$ cat config.mk
export PLATFORM = ihp-sg13g2
export DESIGN_NAME = updown_counter_mod
export DESIGN_NICKNAME = d
export VERILOG_FILES = /design/src/rtl/counter_pkg.sv /design/src/rtl/counter_next_val.sv /design/src/rtl/updown_counter_mod.sv
export SDC_FILE = /design/constraint.sdc
export NUM_CORES = 1
export LEC_CHECK = 0
export BUFFER_PORTS_ARGS = -buffer_cell sg13g2_buf_1
export CAP_MARGIN = 20
export CORE_AREA = 18 18 88 91
export DETAILED_ROUTE_END_ITERATION = 8
export DIE_AREA = 0 0 106 109
export PLACE_DENSITY = 0.66
export SETUP_SLACK_MARGIN = 0.02
export SKIP_CTS_REPAIR_TIMING = 1
export SLEW_MARGIN = 0
export SYNTH_ARGS = -nofsm -noshare
export SYNTH_HDL_FRONTEND = slang
export SYNTH_HIERARCHICAL = 1
export SYNTH_SLANG_ARGS = --single-unit
$ cat constraint.sdc
create_clock -name clk -period 2.29 [get_ports clk]
set_clock_uncertainty 0.05 [all_clocks]
set_input_delay 0.1145 -clock clk [delete_from_list [all_inputs] [get_ports clk]]
set_output_delay 0.1145 -clock clk [all_outputs]
set_load 0.02 [all_outputs]
$ cat src/rtl/counter_pkg.sv
// Shared types and arithmetic helpers for the parametrised up/down counter.
// The arithmetic helpers work one bit wider than the widest counter, so carries are never lost.
package counter_pkg;

    typedef enum logic {WRAP, SAT} count_mode_t;

    localparam int MAX_WIDTH   = 32;
    localparam int ARITH_GUARD = 1;
    localparam int ARITH_MAX_W = MAX_WIDTH + ARITH_GUARD;

    function automatic logic [ARITH_MAX_W-1:0] clamp_to_max(
        input logic [ARITH_MAX_W-1:0] v,
        input logic [ARITH_MAX_W-1:0] max
    );
        return (v > max) ? max : v;
    endfunction

    function automatic count_mode_t mode_from_sat(input bit sat);
        return sat ? SAT : WRAP;
    endfunction

endpackage

$ cat src/rtl/counter_next_val.sv
// Combinational next-count datapath: adds or subtracts an already clamped step,
// then wraps modulo MAX+1 or saturates, and flags any crossing of the 0..MAX range.
module counter_next_val
    import counter_pkg::*;
#(
    parameter int               WIDTH = 8,
    parameter logic [WIDTH-1:0] MAX   = {WIDTH{1'b1}},
    parameter count_mode_t      MODE  = WRAP
) (
    input  logic [WIDTH-1:0] count,
    input  logic [WIDTH-1:0] s,
    input  logic             down,
    output logic [WIDTH-1:0] next,
    output logic             ovf_n,
    output logic             unf_n
);

    localparam int AW = WIDTH + ARITH_GUARD;

    logic [AW-1:0] c_x;
    logic [AW-1:0] s_x;
    logic [AW-1:0] max_x;
    logic [AW-1:0] mod_x;
    logic [AW-1:0] sum_x;
    logic [AW-1:0] res_x;

    assign c_x   = {1'b0, count};
    assign s_x   = {1'b0, s};
    assign max_x = {1'b0, MAX};
    assign mod_x = max_x + AW'(1);
    assign sum_x = c_x + s_x;

    // NOTE: every output of this block gets a default first, so no path can leave one unassigned and infer a latch.
    always_comb begin
        res_x = sum_x;
        ovf_n = 1'b0;
        unf_n = 1'b0;
        if (!down) begin
            if (sum_x > max_x) begin
                ovf_n = 1'b1;
                res_x = (MODE == SAT) ? max_x : sum_x - mod_x;
            end
        end else begin
            res_x = c_x - s_x;
            if (s_x > c_x) begin
                unf_n = 1'b1;
                // Subtract first so the intermediate stays inside the range.
                res_x = (MODE == SAT) ? '0 : c_x + (mod_x - s_x);
            end
        end
        next = WIDTH'(res_x);
    end

endmodule

$ cat src/rtl/updown_counter_mod.sv
// Up/down counter with a programmable terminal value, a variable step, a synchronous load and wrap or saturate behaviour.
// Holds the count/ovf/unf registers and applies the rst > load > en priority.
module updown_counter_mod
    import counter_pkg::*;
#(
    parameter int               WIDTH     = 8,
    parameter logic [WIDTH-1:0] MAX       = {WIDTH{1'b1}},
    parameter bit               SATURATE  = 1'b0,
    parameter logic [WIDTH-1:0] RESET_VAL = '0
) (
    input  logic             clk,
    input  logic             rst,
    input  logic             en,
    input  logic             down,
    input  logic [WIDTH-1:0] step,
    input  logic             load,
    input  logic [WIDTH-1:0] load_val,
    output logic [WIDTH-1:0] count,
    output logic             ovf,
    output logic             unf,
    output logic             at_max,
    output logic             at_min
);

    localparam count_mode_t MODE = mode_from_sat(SATURATE);

    logic [WIDTH-1:0] s;
    logic [WIDTH-1:0] load_clamped;
    logic [WIDTH-1:0] next;
    logic             ovf_n;
    logic             unf_n;

    assign s            = WIDTH'(clamp_to_max(ARITH_MAX_W'(step), ARITH_MAX_W'(MAX)));
    assign load_clamped = WIDTH'(clamp_to_max(ARITH_MAX_W'(load_val), ARITH_MAX_W'(MAX)));

    counter_next_val #(
        .WIDTH (WIDTH),
        .MAX   (MAX),
        .MODE  (MODE)
    ) u_next (
        .count (count),
        .s     (s),
        .down  (down),
        .next  (next),
        .ovf_n (ovf_n),
        .unf_n (unf_n)
    );

    // NOTE: state registers use non-blocking assignments so every register samples pre-edge values.
    always_ff @(posedge clk) begin
        if (rst) begin
            count <= RESET_VAL;
            ovf   <= 1'b0;
            unf   <= 1'b0;
        end else if (load) begin
            count <= load_clamped;
            ovf   <= 1'b0;
            unf   <= 1'b0;
        end else if (en) begin
            count <= next;
            ovf   <= ovf_n;
            unf   <= unf_n;
        end else begin
            ovf   <= 1'b0;
            unf   <= 1'b0;
        end
    end

    assign at_max = (count == MAX);
    assign at_min = (count == '0);

endmodule
Yosys cells after proc, flatten, opt, wreduce, memory -nomap -nowiden
Cells that the tools add are included.

word-level totals
  register bits after elaboration = 10
  bits of input ports = 21

operators by class
  add/sub/neg operators = 5
  $lt $le $gt $ge = 2
  equality and inequality tests = 1
  muxes and demuxes = 7
  bitwise gates (word level) = 2
  reduce and logical (&&, ||, !) cells = 4

operator list
  kind                 number
  $mux 8               5
  $add 8x8->9          1
  $gt 9x8->1 const B   1
  $add 8x8->8          1
  $eq 8x8->1 const B   1
  $gt 8x8->1           1
  $logic_not 8->1      1
  $reduce_or 4->1      2
  $sub 1x8->8 const A  1
  $sub 8x1->8 const B  1
  $sub 8x8->8          1
  $mux 1               2
  $not 1->1            2
  $reduce_bool 2->1    1

Longest topological paths before layout
Gate-level depths: netlist (run 1).

  word-level depth = 6
  gate-level depth with buffers = 10

By module
Netlist (run 1), hierarchy kept.

by module, submodules not included
  module              instances  cells each  area an instance (sq um)  sequential area each (sq um)
  counter_next_val    1          108         1,079.4                   0.0
  updown_counter_mod  1          57          1,030.6                   489.9

Worst setup path before layout (run 1)
No wires, ideal clock.

  path type = flip-flop to flip-flop
  start = register count[2]
  end = register count[7]
  library setup time = 0.120 ns
  data arrival time = 1.433 ns
  data required time = 2.120 ns
  setup slack = 0.687 ns
  stages on the path, launching flop included = 11
  path buffers = 0
  cells stage by stage = dfrbpq_1 nand2b_1 nand3_1 a221oi_1 nor2_2 a221oi_1 a22oi_1 xnor2_1 mux2_1 o21ai_1 nor2_1

on the way
  cells in the longest elaborated chain, start to end = 6
  elaborated cells on any way between the ends = 11
  those cells by class = add/sub (4); order compare (2); mux (5)

ends and longest elaborated chain
  item                                              RTL line                                        RTL
  from (decl)                                       updown_counter_mod.sv:18                        output logic [WIDTH-1:0] count,
  from (signal assigned)                            updown_counter_mod.sv:56                        count <= load_clamped;
  from (signal assigned)                            updown_counter_mod.sv:60                        count <= next;
  $add 8x8->9                                       counter_next_val.sv:31                          assign sum_x = c_x + s_x;
  $sub 8x1->8 / $gt 9x8->1 (equally long branches)  counter_next_val.sv:41, counter_next_val.sv:39
  $mux 8                                            counter_next_val.sv:39                          if (sum_x > max_x) begin
  $mux 8 *                                          counter_next_val.sv:38                          if (!down) begin
  net next[7]                                       updown_counter_mod.sv:29                        logic [WIDTH-1:0] next;
  $mux 8 *                                          updown_counter_mod.sv:59                        end else if (en) begin
  $mux 8 *                                          updown_counter_mod.sv:55                        end else if (load) begin

Mark *: on every way through the listed nets, which the timed path passes. The rest lies on a longest branch. The select of a mux whose other input is x is not followed.
A chain may end at the register's enable or synchronous reset.

Final worst setup path (run 1)
Same ends and word-level chain as after synthesis.

==> results.md, run 1 <==
- Status: complete, no violations
- Share of cells above drive strength 1: 0.03226
- GRT Util Overall: 0.05166
- Floorplan core area: 4999 um^2
- Static Leak: 162.5 nW
- Post-synthesis sequential area ratio: 0.2322
- Yosys reg bits: 10
- Critical path data required time: 2.29 ns
- Crit path max fanout: 7
- Antenna diodes: 0
- Final Hold Vio Count: 0
- Port Buffers: 32
- DP HPWL: 3551 um
- GP Congestion: 0.5040
- Worst slew margin: 0.8926
- Vias: 1222
- Vias in the first global route: 1208
- P per Cell Area: 218.8 nW/um^2
- Pre-CTS setup slack: 0.5148 ns
- Pre-antenna DRT Iters: 4
- GR Overflow Total: 0
- Inst Count DP: 214
- Final worst slack: 0.4586 ns
- Area delta synth->final: 15.91%
- TAP cells: 0
- Design area: 2446 um^2
- Mapped cell area: 2110 um^2
- Fin crit period: 1.831 ns
- Pin count of the biggest net entering global routing: 9
- Crit path DAT: 1.83 ns
- CP Launch Type: flop
- # fillers: 334
- Routed wire per std cell: 19.51 um
- Highest Clock Rate: 546.0 MHz
- Most common cell after layout, fill and taps aside: buf_1
- Maximum VDD drop: 3.230 mV
- Worst min path class: primary input to flop
- Fin Hold WS: 0.1145 ns
- Area leader, netlist: dfrbpq_1
- Slew @ Worst Pin: 0.2694 ns
- Unrepaired setup endpoints after global routing: false
- First-pass GRT wire length: 6883 um
- Total CTS buffers: 3
- Max-fanout violation count: 0
- Die Ht: 109 um
- CTS tree: done
- Crit. End Element: flop
- Dominant cells by area after synthesis: dfrbpq_1, o21ai_1, nand2b_1, mux2_1, nor2_1
- Max clock buf depth: 2
- Final Non-Filler Cells: 217
- # setup viols final: 0
- Final Max Slew Viols: 0
- Max cap viols: 0
- Tcrit/Tclk final: 0.7998
- Register area: 489.9 um^2
- Mean Syn Cell Area: 12.79 um^2
- WL final: 4233 um
- Critical path class: flop to flop
- # clock sinks: 10
- Clock-pin slew on the worst setup and hold paths: 0.04 ns
- DR DRC count: 0
- Initial antenna violation count: 0
- I/O pins: 33
- Vias per cell: 5.631
- Die X: 106 um
- Row count: 19
- Die ar.: 11550 um^2
- Synth warnings: 4
- Multi-input gate area in the final layout: 1475 um^2
- Area share of the largest cell type after synthesis: 0.2322
- Most frequent cells in the layout: buf_1, o21ai_1, nor2_1, nand2b_1
- Synth Instances: 165
- DRT iter0 DRCs: 87
- Synth unique cells: 32
- Fin Setup TNS: 0 ns
- Initial core utilization: 0.4221
- Layout Nets: 240
- H-tree levels: 1
- Post-DP Area: 2402 um^2
- Final ANT Viol Nets: 0
- CTS root buf: buf_4
- Clock Latency Late Sink: 0.17 ns
==> logic make-up (layout without fill, tap and decap cells) <==
kind of cell    count (synthesis)  after routing  synth area share
other cells                     1             10          0.003440
mux                             8              8           0.06879
flops                          10             10            0.2322
simple gates                   83             83            0.3594
xor+xnor                       11             11           0.07567
compound gates                 40             40            0.1951
buf+inv                        12             55           0.06535
==> where the power goes <==
part / switching, mW / internal (mW)
sequential: 0.0105 / 0.252
clock: 0.0366 / 0.0480
combinational: 0.101 / 0.0865
total: 0.149 / 0.386
==> final cells by class <==
| cell class | instances | area share |
|---|---|---|
| timing repair buffer | 45 | 0.1335 |
| multi-input combinational | 142 | 0.6031 |
| tie | 10 | 0.02967 |
| sequential | 10 | 0.2003 |
| clock buffer | 3 | 0.01780 |
| inverter | 7 | 0.01558 |
==> metrics by stage <==
step                        util  power (mW)
final                     0.4893      0.5352
after global routing      0.4893      0.5673
after CTS                 0.4893      0.5380
after detailed placement  0.4806      0.4511
after global placement    0.4806      0.4481
after floorplan                -      0.4056
==> Yosys cell counts <==
master	n
a21o_1	2
a21oi_1	8
a221oi_1	6
a22oi_1	5
and2_1	8
and3_1	4
buf_1	1
buf_16	1
buf_2	1
buf_4	1
buf_8	1
dfrbpq_1	10
inv_1	7
mux2_1	8
nand2_1	8
nand2b_1	17
nand2b_2	2
nand3_1	3
nand3b_1	2
nand4_1	2
nor2_1	17
nor2_2	1
nor2b_1	6
nor3_1	5
nor4_1	2
o21ai_1	19
or2_1	3
or2_2	1
or3_1	2
tiehi	1
xnor2_1	7
xor2_1	4
==> worst max-delay path: stages (launching register included) <==
cell and delay, ns:
dfrbpq_1 0.25, buf_1 0.16, nand2b_1 0.12, nand3_1 0.09, a221oi_1 0.27, nor2_2 0.13
a221oi_1 0.16, a22oi_1 0.12, xnor2_1 0.11, mux2_1 0.12, o21ai_1 0.09, nor2_1 0.04
==> worst paths after layout <==
| check | startpoint | endpoint | slack (ns) | cells after the start |
|---|---|---|---|---|
| max reg2reg | count[2] | count[7] | 0.46 | 11 |
| min reg2reg | count[7] | ovf | 0.40 | 3 |
| min | rst | unf | 0.11 | 3 |
| max | count[2] | count[7] | 0.46 | 11 |
==> state kept, by name, indices dropped and copies added, names as in the netlist <==
| name | count |
|---|---|
| count | 8 |
| unf | 1 |
| ovf | 1 |
==> layer usage <==
metal   wire length, um  share of wire  global-route usage
Metal2             2371           0.56              0.1350
Metal4               33         0.0078                   0
Metal3             1828           0.43             0.07751
Metal5                0              0                   0
Note: power is estimated with default switching activity, not from simulation.
==> run 2: changes to the inputs <==
--- a/config.mk
+++ b/config.mk
@@ -5,12 +5,13 @@
 export SDC_FILE = /design/constraint.sdc
 export NUM_CORES = 1
 export LEC_CHECK = 0
+export ABC_AREA = 1
 export BUFFER_PORTS_ARGS = -buffer_cell sg13g2_buf_1
 export CAP_MARGIN = 20
-export CORE_AREA = 18 18 88 91
+export CORE_AREA = 18 18 85 88
 export DETAILED_ROUTE_END_ITERATION = 8
-export DIE_AREA = 0 0 106 109
-export PLACE_DENSITY = 0.66
+export DIE_AREA = 0 0 103 106
+export PLACE_DENSITY = 0.67
 export SETUP_SLACK_MARGIN = 0.02
 export SKIP_CTS_REPAIR_TIMING = 1
 export SLEW_MARGIN = 0
==> constraint.sdc (replaced) <==
create_clock -name clk -period 1.8 [get_ports clk]
set_clock_uncertainty 0.05 [all_clocks]
set_input_delay 0.09 -clock clk [delete_from_list [all_inputs] [get_ports clk]]
set_output_delay 0.09 -clock clk [all_outputs]
set_load 0.02 [all_outputs]
==> run 2 against run 1 <==
Effect of this change:
- global-route usage shrank 0.24 points
- area after synthesis shrank 8.3%
- first-iteration DRC count shrank 38%
- cell area shrank 9.6%
- flip-flop and latch count is the same
- non-clock buffer count shrank 9
- hold slack lost 0.0057 ns
- fmax grew 18%
- sequential share of layout area grew 2.1 points
- core utilization shrank 0.21 points
- register-to-register slack lost 0.21 ns
- largest power group unchanged
==> results.md, run 2 <==
- Vias in the first global route: 1066
- Synth warnings: 4
- Slew @ Worst Pin: 0.1581 ns
- Vias: 1069
- Final ANT Viol Nets: 0
- Port Buffers: 32
- Worst slew margin: 0.9369
- Floorplan core area: 4540 um^2
- Fin Setup TNS: 0 ns
- # clock sinks: 10
- Max stage delay on crit path: 0.27 ns
- Count leader, synth: nand2_1
- Clock-pin slew on the worst setup and hold paths: 0.06 ns
- Clk pwr share: 0.134
- Fin Hold WS: 0.1088 ns
- Share of cells above drive strength 1: 0.1101
- Most frequent cells after synthesis: nand2_1, nor2b_1, inv_1, nand2_2, nand3_1
- Row count: 18
- Initial antenna violation count: 0
- Reg2Reg Depth: 19
- Mean Syn Cell Area: 11.18 um^2
- Highest Clock Rate: 644.9 MHz
- Yosys reg bits: 10
- Post-DP Area: 2185 um^2
- Crit path max fanout: 7
- Status: complete, no violations
- Post-layout util: 0.4872
- Die Ht: 106 um
- Slowest CP cell: dfrbpq_1
- First-pass GRT wire length: 6069 um
- Multi-input gate area in the final layout: 1257 um^2
- Hold Startpoint: rst
- P per Cell Area: 257.8 nW/um^2
- Inst Count DP: 215
- TAP cells: 0
- I/O pins: 33
- DR DRC count: 0
- Layout Nets: 241
- Area leader, netlist: dfrbpq_1
- DRT iter0 DRCs: 54
- GR Overflow Total: 0
- Final Non-Filler Cells: 218
- Routed wire per std cell: 16.60 um
- WL final: 3619 um
- Area share of the largest cell type after synthesis: 0.2533
- Top reg by flops: count
- Hold EP: count[7]
- Synth Flop Type: dfrbpq_1
- Post-synthesis sequential area ratio: 0.2533
- Total CTS buffers: 3
- # fillers: 311
- Combinational share of power: 0.286
- # setup viols final: 0
- Most common cell after layout, fill and taps aside: nand2_1
- Die ar.: 10920 um^2
- Die X: 103 um
- Seq pwr share: 0.580
- Dominant cells by area after synthesis: dfrbpq_1, nand2_1, nand2_2, nor2b_1, nand3_1
- CP Cell Sequence: xor2_1, nand2_2, nand2_2, nand2_2, nand2_2, nand2_2, nand2_2, nand2_2, nand2_2, nand2_2, nand2_2, nand2_2, nand3_1, nand3_1, nand2_1, nand3_1, nand2_1, nor2b_1, nor2b_1
- Critical path class: flop to flop
- Metal2 Use GR: 0.1288
- Total Power: 570.2 uW
- Final Hold Vio Count: 0
- Mapped cell area: 1934 um^2
- Pint: 414.6 uW
- Max reg flops: 8
- R2r endpoint: count[7]
- GRT Util Overall: 0.04922
- Final worst slack: 0.2493 ns
- Tcrit/Tclk final: 0.8615
- Design area: 2212 um^2
- DP HPWL: 3124 um
- Pin count of the biggest net entering global routing: 9
- CP Launch Type: flop
- Max clock buf depth: 2
- Most frequent cells in the layout: nand2_1, buf_1, nor2b_1
- Most used cell, CP: nand2_2
- Max cap viols: 0
- Worst min path class: primary input to flop
- Antenna diodes: 0
- Vias per cell: 4.904
- Synth unique cells: 23
- Static Leak: 148.3 nW
- P_sw: 155.5 uW
- Grt Metal4 use: 0
- Fin crit period: 1.551 ns
- Maximum VDD drop: 2.081 mV
- Unrepaired setup endpoints after global routing: false
- Pre-antenna DRT Iters: 4
- R2r startpoint: count[1]
- Crit. End Element: flop
- Sw Share: 0.2727
- CTS root buf: buf_2
- Critical path data required time: 1.79 ns
- CTS tree: done
- Crit path DAT: 1.54 ns
- Clock Latency Late Sink: 0.16 ns
- Final Max Slew Viols: 0
- H-tree levels: 1
- GR Util Metal3: 0.07616
- Hold Path Stages: 3
- Max-fanout violation count: 0
- Synth Instances: 173
- Initial core utilization: 0.4261
- Pre-CTS setup slack: 0.2791 ns
- Area delta synth->final: 14.35%
- Most Crowded Layer GR: Metal2
- Largest regs: count x8, ovf x1, unf x1
- Register area: 489.9 um^2
- Register-to-Register Setup Slack: 0.25 ns
- GP Congestion: 0.4945
run 2: worst max path at each step:
stage,cells after the start,endpoint,slack (ns),startpoint
final,19,count[7],0.25,count[1]
after global routing,19,count[7],0.08,count[1]
after CTS,19,count[7],0.24,count[1]
after detailed placement,19,count[7],0.28,count[1]
after global placement,19,count[7],0.30,count[1]
after floorplan,19,count[7],0.36,count[1]
run 2: cell families (layout without fill, tap and decap cells):
kind of cell,Yosys count,count (layout),synth area share
flip-flops,10,10,0.2533
AO/OA/AOI/OAI,11,11,0.05629
buffers and inverters,21,57,0.09287
other,1,10,0.003752
XOR/XNOR,8,8,0.06004
AND/OR/NAND/NOR,122,122,0.5338
run 2: power by group through the flow:
stage                     Combinational, mW  Clock [mW]  Sequential, mW
after floorplan                       0.118           0           0.340
after global placement                0.164           0           0.336
after detailed placement              0.163           0           0.336
after CTS                             0.165      0.0802           0.331
after global routing                  0.187      0.0883           0.333
final                                 0.163      0.0766           0.331
run 2: cell type report:
class / instances / area share
multi-input combinational: 141 / 0.5685
sequential: 10 / 0.2215
tie: 10 / 0.03281
timing repair buffer: 36 / 0.1181
clock buffer: 3 / 0.01231
inverter: 18 / 0.04676
run 2: worst max-delay path: cells and delay by family (launching register included):
| family | cells | cell delay (ns) |
|---|---|---|
| xor+xnor | 1 | 0.20 |
| simple gates | 18 | 0.90 |
| flops | 1 | 0.27 |
run 2: per-layer routing:
metal	vias to the layer above	routed length, um
Metal2	435	1958
Metal1	625	-
Metal4	0	35
Metal3	9	1624
Metal5	-	0
==> run 3: changes to the inputs <==
--- a/config.mk
+++ b/config.mk
@@ -6,13 +6,13 @@
 export NUM_CORES = 1
 export LEC_CHECK = 0
 export ABC_AREA = 1
-export BUFFER_PORTS_ARGS = -buffer_cell sg13g2_buf_1
+export BUFFER_PORTS_ARGS = -buffer_cell sg13g2_buf_4
 export CAP_MARGIN = 20
 export CORE_AREA = 18 18 85 88
 export DETAILED_ROUTE_END_ITERATION = 8
 export DIE_AREA = 0 0 103 106
 export PLACE_DENSITY = 0.67
-export SETUP_SLACK_MARGIN = 0.02
+export SETUP_SLACK_MARGIN = 0.05
 export SKIP_CTS_REPAIR_TIMING = 1
 export SLEW_MARGIN = 0
 export SYNTH_ARGS = -nofsm -noshare
==> run 3 against run 2 <==
Effect of this change:
- combinational power grew 17%
- hold slack improved by 0.0099 ns
- sequential share of layout area is 2.0 points lower
- critical path type unchanged
- largest power group unchanged
==> results.md, run 3 (same netlist as run 2, synthesis figures left out) <==
- Status: complete, no violations
- Layout Nets: 241
- R2r endpoint: count[7]
- Initial antenna violation count: 0
- Row count: 18
- Die Ht: 106 um
- H-tree levels: 1
- Crit path max fanout: 7
- # fillers: 295
- Pint: 439.5 uW
- Max clock buf depth: 2
- Pre-CTS setup slack: 0.2436 ns
- GRT Util Overall: 0.05252
- Post-layout util: 0.5388
- Maximum VDD drop: 5.279 mV
- Die ar.: 10920 um^2
- Critical path data required time: 1.79 ns
- Largest regs: count x8, ovf x1, unf x1
- Antenna diodes: 0
- Port Buffers: 32
- Fin crit period: 1.553 ns
- WL final: 3933 um
- # clock sinks: 10
- CP Launch Type: flop
- P per Cell Area: 246.1 nW/um^2
- Total Power: 602.0 uW
- DP HPWL: 3316 um
- Pin count of the biggest net entering global routing: 9
- Fin Setup TNS: 0 ns
- Clock Latency Late Sink: 0.16 ns
- Sw Share: 0.2697
- Fin Hold WS: 0.1187 ns
- Final ANT Viol Nets: 0
- DR DRC count: 0
- Vias per cell: 4.986
- Initial core utilization: 0.4261
- Vias: 1087
- GP Congestion: 0.4966
- Area delta synth->final: 26.45%
- DR WL Metal3: 1700 um
- Slew @ Worst Pin: 0.1685 ns
- Worst slew margin: 0.9328
- P_sw: 162.3 uW
- Worst min path class: primary input to flop
- Hold EP: ovf
- Register-to-Register Setup Slack: 0.25 ns
- Vias in the first global route: 1115
- GR Overflow Total: 0
- Multi-input gate area in the final layout: 1257 um^2
- Crit path DAT: 1.55 ns
- Die X: 103 um
- I/O pins: 33
- Hold Startpoint: down
- Combinational share of power: 0.317
- TAP cells: 0
- Routed wl Metal4: 53 um
- Static Leak: 139.4 nW
- Share of cells above drive strength 1: 0.2615
- Routed wire per std cell: 18.04 um
- # setup viols final: 0
- Pre-antenna DRT Iters: 4
- Crit. End Element: flop
- DRT iter0 DRCs: 40
- Most common cell after layout, fill and taps aside: nand2_1
- Clk pwr share: 0.132
- Total CTS buffers: 3
- Max reg flops: 8
- Max-fanout violation count: 0
- Reg2Reg Depth: 18
- Top reg by flops: count
- CTS root buf: buf_2
- Final Max Slew Viols: 0
- Floorplan core area: 4540 um^2
- R2r startpoint: count[0]
- Clock-pin slew on the worst setup and hold paths: 0.06 ns
- Hold Path Stages: 3
- Routed Metal2 length: 2179 um
- First-pass GRT wire length: 6379 um
- CTS tree: done
- Register area: 491.7 um^2
- Unrepaired setup endpoints after global routing: false
- Critical path class: flop to flop
- Seq pwr share: 0.551
- Max cap viols: 0
- Most frequent cells in the layout: nand2_1, buf_4, nor2b_1
- Tcrit/Tclk final: 0.8629
- Highest Clock Rate: 643.8 MHz
- Final worst slack: 0.2467 ns
- Final Hold Vio Count: 0
==> run 3: stage by stage <==
| stage | instances | area, um^2 |
|---|---|---|
| after CTS | 218 | 2444 |
| final | 218 | 2446 |
| after global routing | 218 | 2446 |
| after floorplan | 182 | 1999 |
| after global placement | 215 | 2417 |
| after detailed placement | 215 | 2417 |
==> run 3: worst max path at each step <==
stage,startpoint,to,slack (ns),cells past startpoint
finish,count[0],count[7],0.25,18
global route,count[0],count[7],0.06,18
CTS,count[1],count[7],0.22,19
detailed placement,count[1],count[7],0.24,20
global placement,count[1],count[7],0.30,20
floorplan,count[1],count[7],0.36,19
==> run 3: final cells by class <==
class	count	share of cell area
Multi-Input combinational cell	141	0.5141
Sequential cell	10	0.2010
Tie cell	10	0.02967
Timing Repair Buffer	36	0.2018
Clock buffer	3	0.01113
Inverter	18	0.04228
==> run 3: power groups by stage <==
stage	Combinational (mW)	Clock (mW)	Sequential, mW
floorplan	0.118	0	0.340
global placement	0.188	0	0.335
detailed placement	0.191	0	0.336
CTS	0.192	0.0800	0.331
global route	0.214	0.0858	0.334
finish	0.191	0.0794	0.332
==> run 3: metal layers <==
metal	vias to the layer above	global-route usage	part of all wire
Metal3	10	0.07880	0.43
Metal2	454	0.1409	0.55
Metal5	-	0	0
Metal4	0	0	0.013
Metal1	623	-	-
==> run 3: worst max-delay path: stages (launching register included) <==
cell and delay (ns):
dfrbpq_1 0.25, nand2b_1 0.14, a21oi_2 0.10, nand2_2 0.07
nand2_2 0.04, nand2_2 0.05, nand2_1 0.05, nand2_1 0.05
nand2_1 0.05, inv_2 0.03, nand2_2 0.03, nand3_1 0.09
nand3_1 0.07, nand3_1 0.08, nand2_1 0.07, nand3_1 0.09
nand2_1 0.05, nor2b_1 0.03, nor2b_1 0.05
